<file path="config.mk">
export PLATFORM = asap7
export DESIGN_NAME = imem_loader
export DESIGN_NICKNAME = d
export VERILOG_FILES = /design/src/rtl/imem_loader.sv
export SDC_FILE = /design/constraint.sdc
export NUM_CORES = 1
export LEC_CHECK = 0
export ABC_AREA = 0
export BUFFER_PORTS_ARGS = -buffer_cell BUFx2_ASAP7_75t_R
export CAP_MARGIN = 20
export CORE_ASPECT_RATIO = 0.9
export CORE_UTILIZATION = 42
export CORNER = TC
export CTS_CLUSTER_SIZE = 20
export DETAILED_ROUTE_END_ITERATION = 8
export GPL_TIMING_DRIVEN = 0
export PLACE_DENSITY = 0.69
export SLEW_MARGIN = 20
export SYNTH_ARGS = -nofsm -noshare
export SYNTH_HDL_FRONTEND = slang
export SYNTH_SLANG_ARGS = --single-unit
</file>
<file path="constraint.sdc">
# times in ps, capacitances in fF
create_clock -name clk -period 430 [get_ports clk]
set_input_delay 21.5 -clock clk [delete_from_list [all_inputs] [get_ports clk]]
set_output_delay 21.5 -clock clk [all_outputs]
set_load 10 [all_outputs]
</file>
<file path="src/rtl/imem_loader.sv">
// rtl/imem_loader.sv - framed byte-stream loader for the 1024x32 instruction store
module imem_loader #(
  parameter int ADDR_W = 10
) (
  input  logic              clk,
  input  logic              rst,
  input  logic              start,
  input  logic [7:0]        in_data,
  input  logic              in_valid,
  output logic              in_ready,
  output logic              we,
  output logic [ADDR_W-1:0] waddr,
  output logic [31:0]       wdata,
  output logic              busy,
  output logic              done,
  output logic              err
);

  localparam int              DEPTH   = 1 << ADDR_W;
  localparam logic [16:0]     DEPTH_W = 17'(DEPTH);
  localparam logic [ADDR_W:0] CNT_ONE = (ADDR_W+1)'(1);

  typedef enum logic [2:0] {
    S_IDLE,
    S_LEN_HI,
    S_LEN_LO,
    S_DATA,
    S_CSUM
  } state_t;

  state_t state, state_nxt;

  logic [7:0]      len_hi;     // high length byte, held until LEN_LO arrives
  logic [15:0]     len;        // word count N of the current frame
  logic [ADDR_W:0] word_cnt;   // one extra bit so N == DEPTH is representable
  logic [1:0]      byte_idx;   // position of the next payload byte within its word
  logic [23:0]     asm_q;      // first three bytes of the word being assembled
  logic [7:0]      acc;        // running payload checksum

  logic        accept;
  logic [15:0] len_in;
  logic        len_bad;
  logic        last_word;

  // Handshake and busy are pure state decodes so in_valid never reaches in_ready.
  assign in_ready = (state != S_IDLE);
  assign busy     = (state != S_IDLE);
  assign accept   = in_valid && in_ready;

  assign len_in    = {len_hi, in_data};
  assign len_bad   = (len_in == 16'd0) || ({1'b0, len_in} > DEPTH_W);
  assign last_word = (byte_idx == 2'd3) &&
                     ({{(15-ADDR_W){1'b0}}, word_cnt} == (len - 16'd1));

  // State register.
  always_ff @(posedge clk) begin
    if (rst) state <= S_IDLE;
    else     state <= state_nxt;
  end

  // Next-state decode: every non-idle state advances only on an accepted byte.
  always_comb begin
    state_nxt = state;
    case (state)
      S_IDLE:   if (start)    state_nxt = S_LEN_HI;
      S_LEN_HI: if (in_valid) state_nxt = S_LEN_LO;
      S_LEN_LO: if (in_valid) state_nxt = len_bad ? S_IDLE : S_DATA;
      S_DATA:   if (in_valid && last_word) state_nxt = S_CSUM;
      S_CSUM:   if (in_valid) state_nxt = S_IDLE;
      default:  state_nxt = S_IDLE;
    endcase
  end

  // Datapath: length capture, word assembly, write strobe, checksum and status.
  always_ff @(posedge clk) begin
    if (rst) begin
      len_hi   <= 8'd0;
      len      <= 16'd0;
      word_cnt <= '0;
      byte_idx <= 2'd0;
      asm_q    <= 24'd0;
      acc      <= 8'd0;
      we       <= 1'b0;
      waddr    <= '0;
      wdata    <= 32'd0;
      done     <= 1'b0;
      err      <= 1'b0;
    end else begin
      we   <= 1'b0;
      done <= 1'b0;
      case (state)
        S_IDLE: begin
          if (start) begin
            err      <= 1'b0;
            acc      <= 8'd0;
            word_cnt <= '0;
            byte_idx <= 2'd0;
          end
        end
        S_LEN_HI: begin
          if (accept) len_hi <= in_data;
        end
        S_LEN_LO: begin
          if (accept) begin
            len <= len_in;
            if (len_bad) begin
              err  <= 1'b1;
              done <= 1'b1;
            end
          end
        end
        S_DATA: begin
          if (accept) begin
            acc      <= acc + in_data;
            asm_q    <= {asm_q[15:0], in_data};
            byte_idx <= byte_idx + 2'd1;
            if (byte_idx == 2'd3) begin
              we       <= 1'b1;
              waddr    <= word_cnt[ADDR_W-1:0];
              wdata    <= {asm_q, in_data};
              word_cnt <= word_cnt + CNT_ONE;
            end
          end
        end
        S_CSUM: begin
          if (accept) begin
            done <= 1'b1;
            err  <= (in_data != acc);
          end
        end
        default: ;
      endcase
    end
  end

endmodule

</file>
* Yosys cells after proc, flatten, opt, wreduce, memory -nomap -nowiden
Index checks and enable logic that the tools add are counted.
** Storage, ports and cells
- Logic and storage cells :: 81
- Flip-flop bits (word level) :: 117
** Operators by class
- Reductions and logical operators :: 18
- Add/sub/neg operators :: 4
- Equal/unequal tests :: 17
- Mux-type cells :: 27
- Order comparisons :: 1
- Bitwise gates (word level) :: 2
** Operator list (number)
- $mux 11 :: 3
- $pmux 11 s2 :: 1
- $ne 2x2->1 const B :: 10
- $eq 11x16->1 :: 1
- $gt 16x11->1 const B :: 1
- $logic_not 16->1 :: 1
- $mux 8 :: 2
- $pmux 8 s2 :: 1
- $sub 16x1->16 const B :: 1
- $mux 3 :: 5
- $pmux 3 s5 :: 1
- $add 11x1->11 const B :: 1
- $reduce_and 5->1 :: 2
- $add 8x8->8 :: 1
- $mux 1 :: 8
- $ne 8x8->1 :: 1
- $eq 3x2->1 const B :: 2
- $mux 2 :: 3
- $reduce_and 2->1 :: 3
- $reduce_and 3->1 :: 2
- $reduce_bool 3->1 :: 2
- $pmux 2 s2 :: 1
- $reduce_and 4->1 :: 1
- $eq 3x1->1 const B :: 1
- other kinds (11) :: 14

* Logic depth before layout (Yosys ltp)
Gate-level depths: netlist (run 1).
- Depth in word-level cells :: 6
- Depth in mapped cells :: 15
- Depth with buffers taken out :: 15

* Worst setup path before layout (run 1)
No wires, ideal clock.
- Path type :: reg-to-reg
- From :: register acc[0]
- To :: register acc[7]
- Path slack :: 47.5 ps
- Data required time :: 409.5 ps
- Buffers on the path :: 0
- Period minus slack after synthesis :: 382.5 ps
- Cell stages (with the launch flop) :: 15
- Data arrival time :: 362.0 ps
- Cells stage by stage :: DFFHQNx1 -> INVx1 -> NAND2x1 -> MAJx2 -> AO21x1 -> OAI21x1 -> FAx1 -> INVx1 -> FAx1 -> INVx1 -> FAx1 -> FAx1 -> XNOR2x2 -> OR3x1 -> AOI21x1
** Between the ends
- Longest elaborated chain between the ends :: 3
** RTL lines
- start: declaration :: line 38 : logic [7:0] acc;
- start signal: assignment :: line 114 : acc <= acc + in_data;
- $add 8x8->8 :: line 114
- $mux 8 :: line 113 : if (accept) begin
- $pmux 8 s2 :: line 91 : case (state)
No other way between the ends. The select of a mux whose other input is x is not followed.
A chain may end at the register's enable or synchronous reset.

* Worst setup path in the final report (run 1)
Ends and elaborated chain as after synthesis.

==> impl_metrics.toml, run 1 <==
[status]
status = "complete, no violations"

[timing]
fin_worst_skew_ps = 5.14
worst_pin_slew_ps = 110
max_freq_mhz = 2510
fin_crit_ps = 399
hold_viol = 0
setup-violations-final = 0
final-max-slew-violation-count = 0
fin_ws_ps = 31.2
grt_setup_unrepaired = "no"
fin_crit_sh_pct = 92.7
relSlewSlack_pct = 65.7
setup_tns_ps = 0

[clock_tree]
cts.sinks = 117
ctsResizeCount = 0
cts_max_level = 4
tritoncts = "done"
clockBufferDepth = 2
root_buffer = "BUFx4"
cts_hold_buf = 17
clk_pin_slew_ps = 15
cts_buffers = 17
cts_setup_buffers = 0
clk_latency_ps = 83

[cells_and_area]
design_area_sq_um = 94.6
final_util_pct = 50.3
final_common_cell = "DFFHQNx1"
areaGrowthSynthToFinish_pct = 17.5
antenna_cells = 0
mostFrequentLayoutCells = "DFFHQNx1, BUFx2, INVx1, OA211x2, NAND2x1"
drive_above_1_share_pct = 43.2
layout.nets = 726

[grt]
grt_pass1_vias = 5263
grt_max_degree = 17
grt_overflow = 0
grt_pass1_wl_mm = 2.65
track_usage_pct = 8.33

[place]
portBuffers = 55
placed_area_sq_um = 87.3
hpwlAfterDp_mm = 1.22
gp_congestion = 0.607
pre_cts_slack_ps = 28.9

[floorplanning]
die_h_um = 15.1
ios = 59
num_rows = 48
core_sq_um = 188
initial_core_util_pct = 42.8
die_x_um = 16.6
die_area_sq_um = 251

[routing]
antenna_left = 0
drc = 0
drt-total-wl_mm = 1.68
vias = 5773
dr.pass1.iters = 4
drt_iter0_markers = 166
via_per_inst = 7.07
routedWlPerCell_um = 2.06

[logic_synthesis]
syn_nets = 635
synthTopCellsByArea = "DFFHQNx1, OA211x2, NAND2x1"
syn_avg_cell_area_sq_um = 0.130
syn_area_sq_um = 80.5
synth-seq-cells = 117
synth_top_area_share_pct = 42.4
synth_warnings = 1
synth-seq-area-share_pct = 42.4
synthDistinctLibCells = 39
synth.largest_area_cell = "DFFHQNx1"
syn_inst = 618

[worst_hold_path]
min_from = "in_data[1]"
hold_class = "in2reg"

[power_and_ir_drop]
ir_worst_vdd_mv = 3.38
finalPower_mw = 1.05
p_per_area_nw_per_um2 = 11100
p_leak_nw = 95.9

[worst_setup_path]
worstPathMaxFanout = 3
path_class = "reg2reg"
arrival_ps = 466
cp-start-kind = "flip-flop"
rr_startpoint = "acc[0]"
startpoint = "acc[0]"
endpoint_kind = "flip-flop"
cp.required_ps = 497

[job]
maxCapViolCount = 0
power breakdown:
part	switching [mW]	leakage, nW	total [mW]	internal [mW]
logic	0.139	61.2	0.249	0.110
registers	0.0208	25.7	0.382	0.361
clock network	0.135	8.98	0.420	0.284
synthesized netlist by cell type:
library cell  instances
AND3x1               18
OAI21x1               4
OR3x1                32
BUFx6f                1
OR2x2                15
NOR2x1                7
FAx1                  5
OA22x2                1
AND4x2                1
AO31x2                1
OR4x1                11
AND3x2                1
DFFHQNx1            117
OR4x2                 1
AOI211x1              1
AND2x2               14
NAND3x1               2
NOR3x1                1
OA211x2              98
INVx1               100
AOI21x1               6
AO221x1               3
XNOR2x1               1
AO32x1                2
BUFx2                41
NAND2x1              68
AO21x1               12
OA31x2                1
AND4x1               11
OAI22x1               4
MAJx2                 2
AND5x1                2
XOR2x2               17
AO22x1                1
BUFx3                 1
OR5x1                 1
XNOR2x2               9
OA21x2                4
INVx5                 1
kinds of logic after synthesis:
| group | Yosys count | synth area share [%] |
|---|---|---|
| fa+ha+maj | 7 | 1.59 |
| simple gates | 185 | 21.0 |
| xor+xnor | 27 | 5.39 |
| flops | 117 | 42.4 |
| buf+inv | 144 | 9.56 |
| compound gates | 138 | 20.1 |
path summary, 6_finish.rpt:
kind,end,slack [ps],cells after the start
hold / removal,len[1],4,3
setup / recovery,acc[7],31,14
hold reg to reg,byte_idx[1],74,2
setup reg to reg,acc[7],31,14
per-layer routing:
metal	routed length, um	share of wire (%)	global-route usage (%)
M2	745	44	20.5
M3	757	45	15.3
M4	136	8.1	2.67
M5	43	2.6	2.37
M6	0	0	0
M7	0	0	0
area by class of cell:
cell class / instances / area, sq um
Buffer: 43 / 3.22
Clock buffer: 27 / 5.82
Clock inverter: 3 / 0.219
Fill cell: 943 / 93.6
Inverter: 101 / 4.48
Multi-Input combinational cell: 357 / 38.7
Sequential cell: 117 / 34.1
Tap cell: 96 / 2.80
Timing Repair Buffer: 72 / 5.25
worst max-delay path, cell delays in order, from the launching register on:
cell	delay, ps
DFFHQNx1	56
INVx1	21
NAND2x1	18
MAJx2	31
AO21x1	25
OAI21x1	11
FAx1	22
INVx1	17
FAx1	19
INVx1	18
FAx1	25
FAx1	32
XNOR2x2	44
OR3x1	31
AOI21x1	13
registers in the layout, indices dropped and copies added, names as in the netlist:
signal	count
waddr	10
byte_idx	2
len	16
len_hi	8
we	1
acc	8
done	1
word_cnt	11
wdata	32
asm_q	24
state	3
err	1
per-stage QoR:
step	hold slack, ps	instances
after global routing	0.625	816
after CTS	2.45	816
after floorplan	16.2	618
final	3.77	816
after global placement	45.0	769
after detailed placement	45.8	769
Power figures use the tool's default switching activity.
==> run 2: changes to the inputs <==
--- a/config.mk
+++ b/config.mk
@@ -7,10 +7,11 @@
 export LEC_CHECK = 0
 export ABC_AREA = 0
 export BUFFER_PORTS_ARGS = -buffer_cell BUFx2_ASAP7_75t_R
-export CAP_MARGIN = 20
+export CAP_MARGIN = 15
 export CORE_ASPECT_RATIO = 0.9
 export CORE_UTILIZATION = 42
 export CORNER = TC
+export CTS_BUF_LIST = BUFx8_ASAP7_75t_R
 export CTS_CLUSTER_SIZE = 20
 export DETAILED_ROUTE_END_ITERATION = 8
 export GPL_TIMING_DRIVEN = 0
==> run 2 against run 1 <==
Compared with the run above: non-clock buffer count shrank 14; wire length shrank 1.6%; cell count down 1.7%; via count decreased by 0.97%; total power is 13% lower; critical path depth did not move; hold slack got worse by 1.1 ps; core utilization is 1.5 points lower; clock skew down 1.4 ps; critical endpoint unchanged; largest cell class unchanged.
==> impl_metrics.toml, run 2 (synthesized netlist as in run 1, its figures left out) <==
[clock_tree]
cts.sinks = 117
clk_latency_ps = 62
root_buffer = "BUFx8"
cts_max_level = 4
cts_buffers = 17
tritoncts = "done"
clockBufferDepth = 2
clk_pin_slew_ps = 14

[timing]
hold_viol = 0
relSlewSlack_pct = 65.5
max_freq_mhz = 2510
fin_crit_sh_pct = 92.5
worst_pin_slew_ps = 110
setup_tns_ps = 0
final-max-slew-violation-count = 0
grt_setup_unrepaired = "no"
setup-violations-final = 0
hold_ws_ps = 2.63
fin_crit_ps = 398
fin_worst_skew_ps = 3.75

[cells_and_area]
multiInputGateArea_sq_um = 38.7
fillers = 939
regArea_sq_um = 34.1
largest_reg_flops = 32
drive_above_1_share_pct = 41.8
antenna_cells = 0
areaGrowthSynthToFinish_pct = 14.0
top_register = "wdata"
final_common_cell = "DFFHQNx1"
mostFrequentLayoutCells = "DFFHQNx1, INVx1, BUFx2, OA211x2, NAND2x1"
layout.nets = 712
top_regs = "wdata (32), asm_q (24), len (16)"

[floorplanning]
die_x_um = 16.6
core_sq_um = 188
ios = 59
die_h_um = 15.1
die_area_sq_um = 251
initial_core_util_pct = 42.8
num_rows = 48

[grt]
grt_overflow = 0
grt_max_degree = 17
grt_pass1_wl_mm = 2.62
grt_pass1_vias = 5183
track_usage_pct = 8.22

[status]
status = "complete, no violations"

[routing]
route.m3.wl_um = 749
dr.pass1.iters = 4
antenna_left = 0
via_per_inst = 7.13
wl_m4_um = 134
drt-total-wl_mm = 1.66
drt_iter0_markers = 163
wl_m2_um = 727
vias = 5717
routedWlPerCell_um = 2.06
drc = 0

[worst_setup_path]
cp-start-kind = "flip-flop"
path_class = "reg2reg"
r2r_cells = 14
startpoint = "acc[0]"
rr_endpoint = "acc[7]"
arrival_ps = 446
worstPathMaxFanout = 3
rrSetupSlack_ps = 32
cp.required_ps = 478
rr_startpoint = "acc[0]"
endpoint_kind = "flip-flop"
crit_path_end = "acc[7]"

[power_and_ir_drop]
ir_worst_vdd_mv = 2.94
finalPower_mw = 0.919
p_leak_nw = 91.4
p_per_area_nw_per_um2 = 10000

[place]
gp_congestion = 0.607
portBuffers = 55
hpwlAfterDp_mm = 1.22

[worst_hold_path]
hold_class = "in2reg"

[job]
maxCapViolCount = 0
## run 2: cell count changes in the layout (fill, tap and decap cells not counted), sizes merged
cell and delta:
BUF -21, INV +7
## run 2: worst min path at each step
stage                          start   endpoint  cells after the start
final                     in_data[2]  len_hi[2]                      2
after global placement           rst     acc[7]                      2
after CTS                 in_data[2]  len_hi[2]                      2
after detailed placement         rst   state[1]                      2
after global routing      in_data[2]  len_hi[2]                      2
after floorplan                  rst     acc[7]                      1
## run 2: routing by layer
layer | global-route usage, % | share of wire (%) | vias to the layer above
M1 | - | - | 2229
M2 | 20.2 | 44 | 3137
M3 | 15.0 | 45 | 301
M4 | 2.64 | 8.1 | 50
M5 | 2.47 | 2.7 | 0
M6 | 0 | 0 | 0
M7 | 0 | 0 | -
## run 2: metrics by stage
step	instance area (sq um)	setup slack (ps)	std cells	utilization (%)
after floorplan	80.5	47.5	618	-
after CTS	91.8	31.3	802	48.8
after detailed placement	87.3	28.9	769	46.4
final	91.8	32.3	802	48.8
after global placement	87.3	32.9	769	46.4
after global routing	91.8	15.7	802	48.8
## run 2: timing repair
action                    4_1_cts  5_1_grt
setup buffers                   0        0
hold buffers                    3        0
gates resized for setup         0        0
hold endpoints to repair        6        0
## run 2: where the power goes
| group | internal, mW | leakage (nW) | switching [mW] | total, mW |
|---|---|---|---|---|
| Clock | 0.165 | 5.52 | 0.127 | 0.292 |
| Sequential | 0.361 | 25.7 | 0.0207 | 0.382 |
| Combinational | 0.108 | 60.2 | 0.138 | 0.246 |
## run 2: area by class of cell
class	instances	share of cell area [%]
Sequential cell	117	37.2
Multi-Input combinational cell	357	42.2
Tap cell	96	3.05
Inverter	101	4.88
Buffer	43	3.51
Timing Repair Buffer	58	4.61
Clock buffer	20	3.81
Clock inverter	10	0.778
## run 2: worst max-delay path, cell delays in order, from the launching register on
cell      delay, ps
DFFHQNx1         56
INVx1            21
NAND2x1          18
MAJx2            32
AO21x1           25
OAI21x1          11
FAx1             22
INVx1            17
FAx1             19
INVx1            18
FAx1             25
FAx1             31
XNOR2x2          44
OR3x1            31
AOI21x1          13
==> run 3: changes to the inputs <==
--- a/config.mk
+++ b/config.mk
@@ -5,7 +5,7 @@
 export SDC_FILE = /design/constraint.sdc
 export NUM_CORES = 1
 export LEC_CHECK = 0
-export ABC_AREA = 0
+export ABC_AREA = 1
 export BUFFER_PORTS_ARGS = -buffer_cell BUFx2_ASAP7_75t_R
 export CAP_MARGIN = 15
 export CORE_ASPECT_RATIO = 0.9
==> run 3 against run 2 <==
Compared with the run above: design area up 3.7%; largest power group unchanged; first-iteration DRC count fell by 0.61%; clock power is 4% higher; largest cell class unchanged; critical path depth down 3; global-route usage decreased by 0.42 points; register-to-register slack better by 41 ps; combinational power increased by 41%; sequential share of layout area decreased by 1.3 points; area after synthesis rose by 3.1%; cell count increased by 7.4%; synthesized cell count up 7.4%; critical endpoint is now word_cnt[5].
==> impl_metrics.toml, run 3 <==
[routing]
via_per_inst = 6.62
vias = 5702
drt_iter0_markers = 162
routedWlPerCell_um = 1.84
drc = 0
dr.pass1.iters = 2
wl_m2_um = 695
antenna_left = 0
route.m3.wl_um = 729
drt-total-wl_mm = 1.58
highest_layer = "M5"
wl_m4_um = 124

[grt]
grt_max_degree = 17
grt_pass1_vias = 5410
track_usage_pct = 7.80
grt_pass1_wl_mm = 2.57
grt_overflow = 0

[cells_and_area]
final_util_pct = 48.6
layout.nets = 767
multiInputGateArea_sq_um = 40.9
drive_above_1_share_pct = 40.5
final_common_cell = "INVx1"
regArea_sq_um = 34.1
areaGrowthSynthToFinish_pct = 14.6
fillers = 1006
largest_reg_flops = 32
design_area_sq_um = 95.2
top_register = "wdata"
top_regs = "wdata (32), asm_q (24), len (16)"
antenna_cells = 0
instances_no_fill = 861
mostFrequentLayoutCells = "INVx1, DFFHQNx1, OA21x2, BUFx2, NAND2x1"

[timing]
fin_crit_sh_pct = 82.9
setup-violations-final = 0
worst_pin_slew_ps = 80.0
fin_crit_ps = 356
fin_worst_skew_ps = 3.92
hold_viol = 0
fin_ws_ps = 73.6
max_freq_mhz = 2810
setup_tns_ps = 0
final-max-slew-violation-count = 0
grt_setup_unrepaired = "no"
relSlewSlack_pct = 75.0

[worst_setup_path]
worstPathMaxFanout = 8
arrival_ps = 406
cp-start-kind = "flip-flop"
endpoint_kind = "flip-flop"
path_class = "reg2reg"
cp.required_ps = 480

[floorplanning]
die_h_um = 15.3
core_sq_um = 196
ios = 59
num_rows = 49
die_x_um = 16.8
initial_core_util_pct = 42.4
die_area_sq_um = 258

[logic_synthesis]
syn_avg_cell_area_sq_um = 0.125
synthDistinctLibCells = 31
synth-seq-cells = 117
synth_top_area_share_pct = 41.1
async_flop_share_pct = 0
synth_warnings = 1
synth-seq-area-share_pct = 41.1
syn_nets = 681
syn_area_sq_um = 83.1
yosysMostFrequentCell = "INVx1"
synth.largest_area_cell = "DFFHQNx1"
yosys-top-cells-count = "INVx1, DFFHQNx1, OA21x2, NAND2x1, AO21x1"
synthFlopType = "DFFHQNx1"
syn_inst = 664
synthTopCellsByArea = "DFFHQNx1, OA21x2, NAND2x1"

[clock_tree]
cts_max_level = 4
tritoncts = "done"
cts_buffers = 17
root_buffer = "BUFx8"
clockBufferDepth = 2
clk_pin_slew_ps = 16
clk_latency_ps = 63
cts.sinks = 117

[job]
maxCapViolCount = 0

[power_and_ir_drop]
p_per_area_nw_per_um2 = 10900
ir_worst_vdd_mv = 3.26
p_leak_nw = 92.5

[place]
gp_congestion = 0.561
pre_cts_slack_ps = 72.5
portBuffers = 58
hpwlAfterDp_mm = 1.21
placed_area_sq_um = 90.1
place_inst = 820

[status]
status = "complete, no violations"

[worst_hold_path]
hold_class = "in2reg"
run 3: what timing repair did:
item,4_1_cts,5_1_grt
setup buffers,0,0
endpoints found under the setup margin,0,0
endpoints found under the hold margin,16,0
resized for setup,0,0
hold buffers,9,0
run 3: final cells by class:
class,count,share of cell area [%]
Buffer,32,2.47
Multi-Input combinational cell,385,42.9
Sequential cell,117,35.8
Timing Repair Buffer,67,5.13
Tap cell,98,3.00
Clock buffer,18,3.31
Inverter,130,6.03
Clock inverter,14,1.33
run 3: stage by stage:
step / hold WS, ps / total power [mW]
global route: 1.26 / 1.07
CTS: 0.527 / 1.04
detailed placement: 53.3 / 0.747
global placement: 52.2 / 0.742
finish: 2.66 / 1.04
floorplan: 24.7 / 0.705
run 3: path summary, 6_finish.rpt:
check | cells past startpoint | slack, ps | start | end
worst max-delay path | 11 | 74 | state[0] | word_cnt[5]
worst min-delay path | 2 | 3 | in_data[5] | wdata[5]
worst max register to register | 11 | 74 | state[0] | word_cnt[5]
worst min register to register | 1 | 53 | waddr[1] | waddr[1]
run 3: cell families after synthesis:
| kind of cell | synth area share (%) |
|---|---|
| AO/OA/AOI/OAI | 24.6 |
| buffers and inverters | 9.74 |
| AND/OR/NAND/NOR | 18.7 |
| flip-flops | 41.1 |
| XOR/XNOR | 4.63 |
| adder cells (fa/ha/maj) | 1.23 |
run 3: routing by layer:
layer	GRT usage [%]	vias up
M1	-	2283
M4	2.47	41
M5	2.08	0
M6	0	0
M2	18.7	3112
M7	0	-
M3	14.8	266
run 3: critical path, stage by stage, from the launching register on:
cell and delay, ps:
DFFHQNx1 67, NAND2x1 26, NOR2x1 26, NAND2x1 23, NAND2x2 36, OA21x2 42
AND2x4 27, INVx2 8, OR3x1 40, OAI21x1 19, NAND2x1 17, NOR2x2 10
run 3: power by group:
group	internal (mW)	switching, mW	leakage, nW
Clock	0.158	0.145	5.81
Sequential	0.370	0.0189	25.7
Combinational	0.143	0.205	61.0
Total	0.671	0.369	92.5
